==> src/rtl/cpu_mem_pkg.sv <==
// Shared encodings and default widths for the CPU instruction/data memory arbiter.
package cpu_mem_pkg;

  localparam int unsigned ADDR_W_DEF = 32;
  localparam int unsigned DATA_W_DEF = 32;
  localparam int unsigned CNT_W      = 32;

  // One-hot transaction phase of the shared memory port.
  typedef enum logic [2:0] {
    S_IDLE  = 3'b001,
    S_ISSUE = 3'b010,
    S_WAIT  = 3'b100
  } state_e;

  // Which upstream channel owns the transaction in flight.
  typedef enum logic {
    OWN_IF = 1'b0,
    OWN_D  = 1'b1
  } owner_e;

endpackage

==> src/rtl/cpu_mem_arbiter_rr_arb2.sv <==
// Two-requester round-robin arbiter; req/gnt bit 0 = IF, bit 1 = D.
module rr_arb2
  import cpu_mem_pkg::*;
(
  input  logic       clk,
  input  logic       rst,
  input  logic [1:0] req,
  input  logic       advance,
  output logic [1:0] gnt
);

  owner_e last_q, last_d;

  // On a tie the side that was not granted last time wins.
  always_comb begin
    gnt = req;
    if (req == 2'b11) begin
      gnt = (last_q == OWN_D) ? 2'b01 : 2'b10;
    end
  end

  // Remember the winner only when its request is actually accepted.
  always_comb begin
    last_d = last_q;
    if (advance) begin
      last_d = gnt[1] ? OWN_D : OWN_IF;
    end
  end

  // Last-grant register; resetting to D hands the first tie to IF.
  always_ff @(posedge clk or negedge rst) begin
    if (!rst) begin
      last_q <= OWN_D;
    end else begin
      last_q <= last_d;
    end
  end

endmodule

==> src/rtl/cpu_mem_arbiter.sv <==
// Shares one memory port between the CPU fetch and data channels, one transaction at a time.
module cpu_mem_arbiter
  import cpu_mem_pkg::*;
#(
  parameter int unsigned ADDR_W = ADDR_W_DEF,
  parameter int unsigned DATA_W = DATA_W_DEF
) (
  input  logic                clk,
  input  logic                rst,
  input  logic                if_req_valid,
  output logic                if_req_ready,
  input  logic [ADDR_W-1:0]   if_req_addr,
  output logic                if_rsp_valid,
  input  logic                if_rsp_ready,
  output logic [DATA_W-1:0]   if_rsp_data,
  input  logic                d_req_valid,
  output logic                d_req_ready,
  input  logic                d_req_wen,
  input  logic [ADDR_W-1:0]   d_req_addr,
  input  logic [DATA_W-1:0]   d_req_wdata,
  input  logic [DATA_W/8-1:0] d_req_wstrb,
  output logic                d_rsp_valid,
  input  logic                d_rsp_ready,
  output logic [DATA_W-1:0]   d_rsp_data,
  output logic                m_req_valid,
  input  logic                m_req_ready,
  output logic                m_req_wen,
  output logic [ADDR_W-1:0]   m_req_addr,
  output logic [DATA_W-1:0]   m_req_wdata,
  output logic [DATA_W/8-1:0] m_req_wstrb,
  input  logic                m_rsp_valid,
  output logic                m_rsp_ready,
  input  logic [DATA_W-1:0]   m_rsp_data,
  output logic [CNT_W-1:0]    cnt_if_grant,
  output logic [CNT_W-1:0]    cnt_d_grant,
  output logic [CNT_W-1:0]    cnt_stall,
  output logic                stray_rsp
);

  localparam int unsigned STRB_W = DATA_W / 8;

  state_e              state_q, state_d;
  owner_e              owner_q, owner_d;
  logic                wen_q, wen_d;
  logic [ADDR_W-1:0]   addr_q, addr_d;
  logic [DATA_W-1:0]   wdata_q, wdata_d;
  logic [STRB_W-1:0]   wstrb_q, wstrb_d;
  logic [CNT_W-1:0]    cnt_if_q, cnt_if_d;
  logic [CNT_W-1:0]    cnt_d_q, cnt_d_d;
  logic [CNT_W-1:0]    cnt_stall_q, cnt_stall_d;
  logic                stray_q, stray_d;

  logic                is_idle;
  logic                accept;
  logic                owner_rsp_ready;
  logic [1:0]          arb_gnt;

  assign is_idle      = (state_q == S_IDLE);
  assign accept       = is_idle & (if_req_valid | d_req_valid);
  assign if_req_ready = is_idle & arb_gnt[0];
  assign d_req_ready  = is_idle & arb_gnt[1];

  rr_arb2 u_arb (
    .clk     (clk),
    .rst     (rst),
    .req     ({d_req_valid, if_req_valid}),
    .advance (accept),
    .gnt     (arb_gnt)
  );

  assign owner_rsp_ready = (owner_q == OWN_IF) ? if_rsp_ready : d_rsp_ready;

  // Transaction FSM, request capture and owner-only response steering.
  always_comb begin
    state_d      = state_q;
    owner_d      = owner_q;
    wen_d        = wen_q;
    addr_d       = addr_q;
    wdata_d      = wdata_q;
    wstrb_d      = wstrb_q;
    m_req_valid  = 1'b0;
    m_rsp_ready  = 1'b1;
    if_rsp_valid = 1'b0;
    d_rsp_valid  = 1'b0;
    if_rsp_data  = '0;
    d_rsp_data   = '0;
    unique case (state_q)
      S_IDLE: begin
        if (accept) begin
          state_d = S_ISSUE;
          if (arb_gnt[0]) begin
            owner_d = OWN_IF;
            wen_d   = 1'b0;
            addr_d  = if_req_addr;
            wdata_d = '0;
            wstrb_d = '0;
          end else begin
            owner_d = OWN_D;
            wen_d   = d_req_wen;
            addr_d  = d_req_addr;
            wdata_d = d_req_wdata;
            wstrb_d = d_req_wstrb;
          end
        end
      end
      S_ISSUE: begin
        m_req_valid = 1'b1;
        if (m_req_ready) begin
          state_d = wen_q ? S_IDLE : S_WAIT;
        end
      end
      S_WAIT: begin
        m_rsp_ready = owner_rsp_ready;
        if (owner_q == OWN_IF) begin
          if_rsp_valid = m_rsp_valid;
          if_rsp_data  = m_rsp_data;
        end else begin
          d_rsp_valid = m_rsp_valid;
          d_rsp_data  = m_rsp_data;
        end
        if (m_rsp_valid && owner_rsp_ready) begin
          state_d = S_IDLE;
        end
      end
      default: state_d = S_IDLE;
    endcase
  end

  // Grant/stall counters and the sticky stray-response flag.
  always_comb begin
    cnt_if_d    = cnt_if_q + CNT_W'(if_req_valid & if_req_ready);
    cnt_d_d     = cnt_d_q + CNT_W'(d_req_valid & d_req_ready);
    cnt_stall_d = cnt_stall_q + CNT_W'((if_req_valid & ~if_req_ready) |
                                       (d_req_valid & ~d_req_ready));
    stray_d     = stray_q | ((state_q != S_WAIT) & m_rsp_valid);
  end

  // State, request register and counters.
  always_ff @(posedge clk or negedge rst) begin
    if (!rst) begin
      state_q     <= S_IDLE;
      owner_q     <= OWN_IF;
      wen_q       <= 1'b0;
      addr_q      <= '0;
      wdata_q     <= '0;
      wstrb_q     <= '0;
      cnt_if_q    <= '0;
      cnt_d_q     <= '0;
      cnt_stall_q <= '0;
      stray_q     <= 1'b0;
    end else begin
      state_q     <= state_d;
      owner_q     <= owner_d;
      wen_q       <= wen_d;
      addr_q      <= addr_d;
      wdata_q     <= wdata_d;
      wstrb_q     <= wstrb_d;
      cnt_if_q    <= cnt_if_d;
      cnt_d_q     <= cnt_d_d;
      cnt_stall_q <= cnt_stall_d;
      stray_q     <= stray_d;
    end
  end

  assign m_req_wen    = wen_q;
  assign m_req_addr   = addr_q;
  assign m_req_wdata  = wdata_q;
  assign m_req_wstrb  = wstrb_q;
  assign cnt_if_grant = cnt_if_q;
  assign cnt_d_grant  = cnt_d_q;
  assign cnt_stall    = cnt_stall_q;
  assign stray_rsp    = stray_q;

endmodule
==> config.mk <==
export PLATFORM = asap7
export DESIGN_NAME = cpu_mem_arbiter
export DESIGN_NICKNAME = d
export VERILOG_FILES = /design/src/rtl/cpu_mem_pkg.sv /design/src/rtl/cpu_mem_arbiter_rr_arb2.sv /design/src/rtl/cpu_mem_arbiter.sv
export SDC_FILE = /design/constraint.sdc
export NUM_CORES = 1
export LEC_CHECK = 0
export ABC_AREA = 0
export ABC_CLOCK_PERIOD_IN_PS = 340
export BUFFER_PORTS_ARGS = -buffer_cell BUFx4_ASAP7_75t_R
export CAP_MARGIN = 30
export CORE_MARGIN = 1
export CORE_UTILIZATION = 46
export CORNER = TC
export DETAILED_ROUTE_END_ITERATION = 8
export GPL_ROUTABILITY_DRIVEN = 0
export PLACE_DENSITY = 0.9
export SLEW_MARGIN = 20
export SYNTH_ARGS = -nofsm -noshare
export SYNTH_HDL_FRONTEND = slang
export SYNTH_SLANG_ARGS = --single-unit
==> constraint.sdc <==
# times in ps, capacitances in fF
create_clock -name clk -period 340 [get_ports clk]
set_input_delay 34 -clock clk [delete_from_list [all_inputs] [get_ports clk]]
set_output_delay 34 -clock clk [all_outputs]
set_load 5 [all_outputs]
==> results of run 1 <==
[how the worst min path moves through the flow]
stage / from / to / depth (start not counted)
6_report: if_req_addr[7] / m_req_addr[7]$_DFFE_PN0P_ / 4
5_1_grt: if_req_addr[7] / m_req_addr[7]$_DFFE_PN0P_ / 4
4_1_cts: if_req_addr[7] / m_req_addr[7]$_DFFE_PN0P_ / 4
3_5_place_dp: rst / cnt_d_grant[15]$_DFF_PN0_ / 1
3_3_place_gp: rst / cnt_d_grant[15]$_DFF_PN0_ / 1
2_1_floorplan: rst / state_q[0]$_DFFE_PN1P_ / 0
[cells in the final DEF, fill, tap and decap left out, types with 28 or more instances in the layout]
cell / instances
AND2x2: 28
AND2x4: 51
AO22x1: 34
AOI21x1: 33
BUFx2: 142
BUFx3: 62
BUFx4: 309
BUFx6f: 83
DFFASRHQNx1: 171
INVx1: 201
NAND2x1: 35
OA211x2: 32
OR3x1: 48
OR4x1: 38
TIEHIx1: 171
XNOR2x2: 83
[final cells by class]
class                   count  area [um2]
clock buffers              23       4.243
clock inverters             8      0.9331
fillers                  1064       67.90
inverters                 204       9.054
multi-input cells         476       56.44
flip-flops and latches    171       64.82
well taps                 122       3.558
tie cells                 171       7.480
repair buffers            598       60.39
[what timing repair did]
action | CTS | global route
pin swaps | 38 | 29
hold buffers | 139 | 1
hold endpoints to repair | 120 | 10
setup endpoints to repair | 75 | 82
gates resized for setup | 200 | 30
setup buffers | 9 | 15
cloned | 8 | 0
[logic make-up (layout without fill, tap and decap cells)]
logic type             Yosys count  in the layout
other                            1            171
AO/OA/AOI/OAI                  127            127
AND/OR/NAND/NOR                265            265
flip-flops                     171            171
buffers and inverters          236            833
XOR/XNOR                        84             84
[through the flow]
stage,hold slack [ps],instance area (um2)
global route,0.7769,206.9
CTS,0.06612,203.4
floorplan,7.332,136.4
global placement,48.04,180.9
detailed placement,48.84,180.9
finish,4.719,206.9
[report_power, final]
| group | switching [mW] | leakage (nW) | internal (mW) |
|---|---|---|---|
| Clock | 0.228 | 7.03 | 0.265 |
| Combinational | 0.907 | 152 | 0.791 |
| Sequential | 0.131 | 30.2 | 0.818 |
[state kept, by name (all words and copies together), names as in the netlist]
register      flops
cnt_d_grant      32
cnt_if_grant     32
cnt_stall        32
m_req_addr       32
m_req_wdata      32
m_req_wstrb       4
state_q           3
m_req_wen         1
owner_q           1
stray_rsp         1
u_arb.last_q      1
[worst max-delay path: cells and delay by family, from the launching register on]
family	cells	cell delay [ps]
simple gates	3	99
buf+inv	4	80
flops	1	59
[per-layer routing]
layer	vias to the layer above	global-route usage	wire length, um	share of wire
M1	4154	-	-	-
M2	6052	0.2532	1146	0.30
M3	876	0.2912	2027	0.52
M4	236	0.05079	474	0.12
M5	0	0.04638	231	0.060
M6	0	0	0	0
M7	-	0	0	0
==> summary.txt, run 1 <==
Synth
  • Syn Std Cell Area: 128.9 um2
  • Most frequent cell after synthesis: INVx1
  • Post-synthesis simple-gate area fraction: 0.1897
  • Post-synth top area cell: DFFASRHQNx1
  • Syn Area/Cell: 0.1459 um2
  • Ys flop type: DFFASRHQNx1
  • Most frequent cells after synthesis: INVx1, DFFASRHQNx1, XNOR2x2
  • Largest family of logic cells by synthesized area: simple AND/OR/NAND/NOR gates
  • YS warnings: 1
  • Area contributors post-synth: DFFASRHQNx1, XNOR2x2, INVx1
  • Compound-cell area share of the yosys netlist: 0.1153
  • Seq/Total Area, Yosys: 0.5027
  • XOR/XNOR Fraction of Synth Area: 0.1046
  • Mapped Cells: 884
  • #FFs+latches synth: 171
  • Post-synth top area share: 0.5027
  • Cell variety after synth: 23
  • Synth async-reset ratio: 1.000
  • Adder-cell share of the synthesized area: 0

Critical path
  • Crit path cell chain: BUFx3 > INVx3 > OR3x2 > NOR2x2 > BUFx6f > AND2x4 > BUFx6f
  • Critical Path Source: state_q[0]$_DFFE_PN1P_
  • Crit path top cell by count: BUFx6f
  • FF-to-FF path depth: 7
  • Worst path max stage delay: 59 ps
  • Critical Path Sink Type: output port
  • Critical Path Sink: d_rsp_data[28]
  • Worst reg2reg setup slack: -11 ps
  • Crit Path Class: reg2out
  • FF-to-FF End: cnt_if_grant[18]$_DFF_PN0_
  • Crit path max fanout: 8
  • Worst endpoint data arrival time: 328 ps
  • Startpoint Class: flop
  • Critical Path RT: 306 ps
  • CP max-delay cell: DFFASRHQNx1
  • Worst reg2reg startpoint: cnt_if_grant[5]$_DFF_PN0_

STA
  • # setup viols final: 69
  • Setup TNS: -1205 ps
  • F_max: 2.766 GHz
  • Pins Over Slew Limit: 0
  • RSZ-0062 raised after global routing: true
  • Final hold violations: 0
  • Final worst setup slack: -21.50 ps
  • Worst Max-Slew Pin Slew: 127.6 ps
  • Final Cycle Share: 1.063
  • Slew headroom: 0.6014
  • Worst Skew: 5.742 ps
  • Min Tclk post-route: 361.5 ps

Die
  • Row count: 61
  • Die ar.: 351.3 um2
  • Starting Density: 0.4692
  • Core box area: 274.8 um2
  • IO Count: 377
  • Die X-Extent: 18.74 um
  • Die Y: 18.74 um

Detailed routing
  • Routed vias/inst: 6.384
  • Drt wl/cell: 2.188 um
  • Final wirelength: 3880 um
  • DRT Pass-1 Iters: 4
  • DRC viols: 0
  • DR vias: 11320
  • Initial DRC count: 252
  • Antenna Violating Nets Remaining: 0

GRT
  • Largest net degree at the start of global routing: 68
  • Total GRT Usage: 0.1315
  • GR Overflow Total: 0
  • Number of global-route vias before repair: 11140
  • First-pass GRT wire length: 5843 um

Power
  • Total power: 3.139 mW
  • Power Dens Cells: 15170 nW/um2
  • Peak supply drop: 7.523 mV
  • Leakage: 189.2 nW

Place
  • Placed Instances: 1569
  • Setup WS pre-CTS: -8.771 ps
  • Port-buffer cells: 376
  • HPWL Detailed: 2615 um

CTS
  • CTS tree: done
  • Total CTS buffers: 17
  • Worst-path clk slew: 17 ps
  • Clock root buffer: BUFx4
  • CTS H-tree lvls: 4
  • CTS max path bufs: 2
  • Later-pin clock latency in the skew report: 86 ps
  • CTS sink count: 171

Final layout
  • Post-layout util: 0.7529
  • Layout Cells excl Fill: 1773
  • Area grow syn2layout: 60.47%
  • Share of cells above drive strength 1: 0.5161
  • Antenna cells: 0
  • Layout net count: 1780

Worst hold path
  • Min-Delay Path Class: in2reg

Run status
  • Outcome: finished, violations left
  • Violated checks: setup timing

Flow run
  • Max-capacitance violation count: 0
Note: power is estimated with default switching activity, not from simulation.
==> run 2: changes to the inputs <==
ABC_CLOCK_PERIOD_IN_PS = 390   (was 340)
CORE_UTILIZATION = 48   (was 46)
TNS_END_PERCENT = 10   (was unset)
clock period = 390 ps   (was 340 ps; I/O delays follow)
==> run 2 against run 1 <==
Net effect: the flow now finishes without violations; global-route usage down 1.0 points; worst setup slack improved by 36 ps; clock power shrank 10%; clock skew is 1.6 ps higher; non-clock buffer count decreased by 79; routed wire length shrank 9.7%; sequential power down 11%; largest cell class unchanged; largest power group unchanged.
==> summary.txt, run 2 (same netlist as run 1, synthesis figures left out) <==
Final layout
  • Layout Cells excl Fill: 1693 (was 1773)
  • Antenna cells: 0 (unchanged)
  • Area grow syn2layout: 50.50% (was 60.47%)
  • Share of cells above drive strength 1: 0.4844 (was 0.5161)
  • Layout net count: 1701 (was 1780)
  • Most frequent cells in the layout: BUFx4, INVx1, DFFASRHQNx1, TIEHIx1, BUFx2 (unchanged)
  • Most common cell after layout, fill and taps aside: BUFx4 (unchanged)

Critical path
  • Startpoint Class: flop (unchanged)
  • Crit path max fanout: 33 (was 8)
  • Critical Path Sink Type: output port (unchanged)
  • Critical Path RT: 351 ps (was 306 ps)
  • Crit Path Class: reg2out (unchanged)
  • Worst endpoint data arrival time: 337 ps (was 328 ps)

Power
  • Peak supply drop: 6.209 mV (was 7.523 mV)
  • Leakage: 158.0 nW (was 189.2 nW)
  • Power Dens Cells: 13400 nW/um2 (was 15170 nW/um2)

CTS
  • Total CTS buffers: 17 (unchanged)
  • Worst-path clk slew: 18 ps (was 17 ps)
  • CTS sink count: 171 (unchanged)
  • CTS H-tree lvls: 4 (unchanged)
  • CTS max path bufs: 2 (unchanged)
  • Clock root buffer: BUFx4 (unchanged)
  • Later-pin clock latency in the skew report: 86 ps (about the same)
  • CTS tree: done (unchanged)

Detailed routing
  • Routed vias/inst: 6.357 (was 6.384)
  • Drt wl/cell: 2.069 um (was 2.188 um)
  • DRC viols: 0 (unchanged)
  • Final wirelength: 3503 um (was 3880 um)
  • M3 wire length: 1816 um (was 2027 um)
  • M4 wire len: 423 um (was 474 um)
  • Initial DRC count: 194 (was 252)
  • Antenna Violating Nets Remaining: 0 (unchanged)
  • DRT Pass-1 Iters: 4 (unchanged)
  • DR vias: 10760 (was 11320)
  • M2 Routed Length: 1089 um (was 1146 um)

STA
  • Min Tclk post-route: 375.9 ps
  • Setup TNS: 0 ps (was -1205 ps)
  • F_max: 2.661 GHz
  • Pins Over Slew Limit: 0 (unchanged)
  • # setup viols final: 0 (was 69)
  • Final Cycle Share: 0.9637
  • Slew headroom: 0.5157 (was 0.6014)
  • Worst Max-Slew Pin Slew: 155.0 ps (was 127.6 ps)
  • Final hold violations: 0 (unchanged)
  • RSZ-0062 raised after global routing: false (was true)
  • Worst Skew: 7.366 ps (was 5.742 ps)

GRT
  • Largest net degree at the start of global routing: 69 (was 68)
  • M2 global-route usage: 0.2442 (was 0.2532)
  • GR Overflow Total: 0 (unchanged)
  • Number of global-route vias before repair: 10330 (was 11140)
  • Most used routing layer: M3 (unchanged)
  • Total GRT Usage: 0.1214 (was 0.1315)
  • First-pass GRT wire length: 5365 um (was 5843 um)
  • M3 Use GR: 0.2615 (was 0.2912)
  • Grt M4 use: 0.05014 (was 0.05079)

Die
  • IO Count: 377 (unchanged)
  • Die Y: 18.39 um (was 18.74 um)
  • Core box area: 265.1 um2 (was 274.8 um2)
  • Starting Density: 0.4865 (was 0.4692)
  • Die X-Extent: 18.39 um (was 18.74 um)
  • Die ar.: 338.2 um2 (was 351.3 um2)
  • Row count: 60 (was 61)

Place
  • Port-buffer cells: 376 (unchanged)
  • Placed Instances: 1534 (was 1569)
  • HPWL Detailed: 2559 um (was 2615 um)

Worst hold path
  • Min-Delay Path Class: in2reg (unchanged)

Run status
  • Outcome: complete, no violations (was finished, violations left)

Flow run
  • Max-capacitance violation count: 0 (unchanged)
==> run 2: changes by cell type in the layout (fill, tap and decap cells not counted), sizes merged <==
cell,before,now
BUF,621,538
CKINVDC,1,5
INV,211,212
==> run 2: timing repair <==
item,4_1_cts,5_1_grt
hold buffers,102,18
setup buffers,2,3
endpoints found under the setup margin,67,67
hold endpoints to repair,118,18
pin swaps,0,3
gates resized for setup,7,5
==> run 2: critical path: stages (launching register included) <==
cell	delay [ps]
DFFASRHQNx1	59
BUFx3	26
INVx1	15
OR3x2	41
NOR2x1	15
BUFx10	29
AND2x2	27
BUFx4	29
==> run 2: where the power goes <==
part	internal (mW)	leakage (nW)	switching, mW
clock	0.214	7.29	0.227
sequential	0.712	30.2	0.129
combinational	0.589	120	0.729
total	1.52	158	1.08
==> run 2: final timing paths <==
check	depth (start not counted)	slack, ps	from	to
min in group asynchronous	5	20	rst	cnt_d_grant[9]$_DFF_PN0_
hold / removal	4	3	if_req_addr[7]	m_req_addr[7]$_DFFE_PN0P_
max in group asynchronous	7	272	rst	cnt_if_grant[19]$_DFF_PN0_
setup reg to reg	6	17	cnt_if_grant[7]$_DFF_PN0_	cnt_if_grant[25]$_DFF_PN0_
setup / recovery	7	14	state_q[0]$_DFFE_PN1P_	if_rsp_data[18]
hold reg to reg	1	57	m_req_addr[18]$_DFFE_PN0P_	m_req_addr[18]$_DFFE_PN0P_
==> run 2: cell type report <==
class,instances,area (um2)
clock inverters,13,2.566
tie cells,171,7.480
well taps,120,3.499
inverters,204,8.923
multi-input cells,476,52.94
flip-flops and latches,171,64.82
repair buffers,519,50.21
fillers,1136,71.00
clock buffers,19,3.616
==> run 2: metrics by stage <==
step	hold slack (ps)	util	worst slack (ps)	power, mW	cell area [um2]
after floorplan	12.33	-	16.37	1.661	136.4
after CTS	0.06810	0.7232	1.831	2.581	191.7
after detailed placement	57.96	0.6704	18.56	2.117	177.7
after global routing	0.3161	0.7321	2.085	2.668	194.1
after global placement	57.46	0.6704	23.05	2.102	177.7
final	3.477	0.7321	14.15	2.600	194.1
==> run 2: metal layers <==
metal  part of all wire  vias up
M1                    -     3998
M2                 0.31     5659
M3                 0.52      877
M4                 0.12      229
M5                0.050        0
M6                    0        0
M7                    0        -
==> run 3: changes to the inputs <==
CORE_UTILIZATION = 51   (was 48)
PLACE_DENSITY = 0.94   (was 0.9)
REMOVE_ABC_BUFFERS = 1   (was unset)
==> run 3 against run 2 <==
Net effect: clock skew increased by 0.63 ps; clock power rose by 3%; cell area grew 0.35%; routed wire length grew 6.5%.
==> summary.txt, run 3 (same netlist as run 1, synthesis figures left out) <==
CTS
  • CTS max path bufs: 2 (unchanged)
  • Total CTS buffers: 17 (unchanged)
  • Later-pin clock latency in the skew report: 88 ps (was 86 ps)
  • Worst-path clk slew: 19 ps (was 18 ps)
  • Clock root buffer: BUFx4 (unchanged)
  • CTS tree: done (unchanged)
  • CTS H-tree lvls: 4 (unchanged)
  • CTS sink count: 171 (unchanged)

STA
  • Slew headroom: 0.3902 (was 0.5157)
  • F_max: 2.644 GHz (was 2.661 GHz)
  • Final Cycle Share: 0.9697 (was 0.9637)
  • Final hold violations: 0 (unchanged)
  • # setup viols final: 0 (unchanged)
  • RSZ-0062 raised after global routing: false (unchanged)
  • Worst Skew: 7.999 ps (was 7.366 ps)
  • Pins Over Slew Limit: 0 (unchanged)
  • Worst Max-Slew Pin Slew: 195.1 ps (was 155.0 ps)
  • Min Tclk post-route: 378.2 ps (was 375.9 ps)

Critical path
  • Worst reg2reg setup slack: 12 ps (was 17 ps)
  • CP max-delay cell: DFFASRHQNx1 (unchanged)
  • Critical Path RT: 455 ps (was 351 ps)
  • Crit path cell chain: OR5x1 > OR4x1 > OR5x1 > OR3x2 > OR4x1 > XNOR2x1 (was BUFx3 > INVx1 > OR3x2 > NOR2x1 > BUFx10 > AND2x2 > BUFx4)
  • Buf/Inv on CP: 0 (was 4)
  • Startpoint Class: flop (unchanged)
  • Crit path max fanout: 6 (was 33)
  • Critical Path Sink Type: flop (was output port)
  • Worst path max stage delay: 68 ps (was 59 ps)
  • Cell family with most CP delay: simple AND/OR/NAND/NOR gates (was buffers and inverters)
  • Worst endpoint data arrival time: 443 ps (was 337 ps)
  • Crit Path Class: reg2reg (was reg2out)

Detailed routing
  • DRC viols: 0 (unchanged)
  • Antenna Violating Nets Remaining: 0 (unchanged)
  • Routed vias/inst: 6.581 (was 6.357)
  • Drt wl/cell: 2.201 um (was 2.069 um)
  • DRT Pass-1 Iters: 4 (unchanged)
  • Initial DRC count: 247 (was 194)
  • DR vias: 11160 (was 10760)
  • Final wirelength: 3730 um (was 3503 um)

Final layout
  • Most frequent cells in the layout: BUFx4, INVx1, DFFASRHQNx1, TIEHIx1, BUFx2 (unchanged)
  • Area occupied by multi-input gates: 52.94 um2 (unchanged)
  • Post-layout util: 0.7860 (was 0.7321)
  • Area grow syn2layout: 51.03% (was 50.50%)
  • Layout net count: 1707 (was 1701)
  • Antenna cells: 0 (unchanged)
  • Share of cells above drive strength 1: 0.4877 (was 0.4844)
  • Sequential cell area: 64.82 um2 (unchanged)
  • Fill cell count: 952 (was 1136)
  • Layout Cells excl Fill: 1695 (was 1693)
  • Most common cell after layout, fill and taps aside: BUFx4 (unchanged)

Place
  • HPWL Detailed: 2622 um (was 2559 um)
  • Placed Instances: 1532 (was 1534)
  • Port-buffer cells: 376 (unchanged)

Power
  • Total power: 2.626 mW (was 2.600 mW)
  • Power Dens Cells: 13480 nW/um2 (was 13400 nW/um2)
  • Leakage: 158.0 nW (about the same)
  • Peak supply drop: 6.043 mV (was 6.209 mV)

Worst hold path
  • Min-Delay Path Class: in2reg (unchanged)

GRT
  • Largest net degree at the start of global routing: 71 (was 69)
  • Number of global-route vias before repair: 10560 (was 10330)
  • GR Overflow Total: 0 (unchanged)
  • First-pass GRT wire length: 5688 um (was 5365 um)
  • Total GRT Usage: 0.1380 (was 0.1214)

Die
  • Die ar.: 320.4 um2 (was 338.2 um2)
  • IO Count: 377 (unchanged)
  • Row count: 58 (was 60)
  • Starting Density: 0.5204 (was 0.4865)
  • Die X-Extent: 17.90 um (was 18.39 um)
  • Core box area: 247.8 um2 (was 265.1 um2)
  • Die Y: 17.90 um (was 18.39 um)

Run status
  • Outcome: complete, no violations (unchanged)

Flow run
  • Max-capacitance violation count: 0 (unchanged)
==> run 3: cell type report <==
class / count / share of cell area
sequential: 171 / 0.3329
multi-input combinational: 476 / 0.2718
timing repair buffer: 525 / 0.2567
inverter: 204 / 0.04604
tie: 171 / 0.03841
clock inverter: 15 / 0.01947
tap: 116 / 0.01737
clock buffer: 17 / 0.01729
==> run 3: per-stage QoR <==
| step | TNS (ps) | cell area [um2] | worst slack [ps] | hold WS (ps) |
|---|---|---|---|---|
| global route | 0 | 194.7 | 0.7390 | 0.05233 |
| global placement | 0 | 177.6 | 23.40 | 57.54 |
| floorplan | -483.8 | 134.0 | -76.98 | 12.33 |
| finish | 0 | 194.7 | 11.80 | 2.666 |
| CTS | 0 | 193.5 | 4.159 | 0.006301 |
| detailed placement | 0 | 177.6 | 19.56 | 57.73 |
==> run 3: metal layers <==
metal,vias to the layer above,track usage,wire [um]
M1,4010,-,-
M2,5955,0.2788,1117
M3,1007,0.3000,1947
M4,179,0.05832,510
M5,2,0.03700,154
M6,2,0,0
M7,-,0,0
==> run 3: final timing paths <==
check | from | end | cells past startpoint
min reg2reg | m_req_addr[9]$_DFFE_PN0P_ | m_req_addr[9]$_DFFE_PN0P_ | 1
min | d_req_addr[24] | m_req_addr[24]$_DFFE_PN0P_ | 4
max reg2reg | cnt_if_grant[7]$_DFF_PN0_ | cnt_if_grant[30]$_DFF_PN0_ | 6
max | cnt_if_grant[7]$_DFF_PN0_ | cnt_if_grant[30]$_DFF_PN0_ | 6
min in group asynchronous | rst | state_q[2]$_DFFE_PN0P_ | 3
max in group asynchronous | rst | m_req_wdata[31]$_DFFE_PN0P_ | 4
==> run 3: worst reg2reg max path: cells and delay by family, from the launching register on <==
family | cells | stage delay [ps]
flip-flops | 1 | 68
AND/OR/NAND/NOR | 5 | 276
XOR/XNOR | 1 | 15
==> run 3: report_power, final <==
| group | switching (mW) | internal (mW) |
|---|---|---|
| registers | 0.134 | 0.712 |
| logic | 0.735 | 0.590 |
| clock network | 0.244 | 0.211 |
==> run 3: timing repair <==
item	4_1_cts	5_1_grt
hold buffers	118	11
gates resized for setup	8	5
setup buffers	0	2
pin swaps	0	1
hold endpoints to repair	118	10
endpoints found under the setup margin	67	67
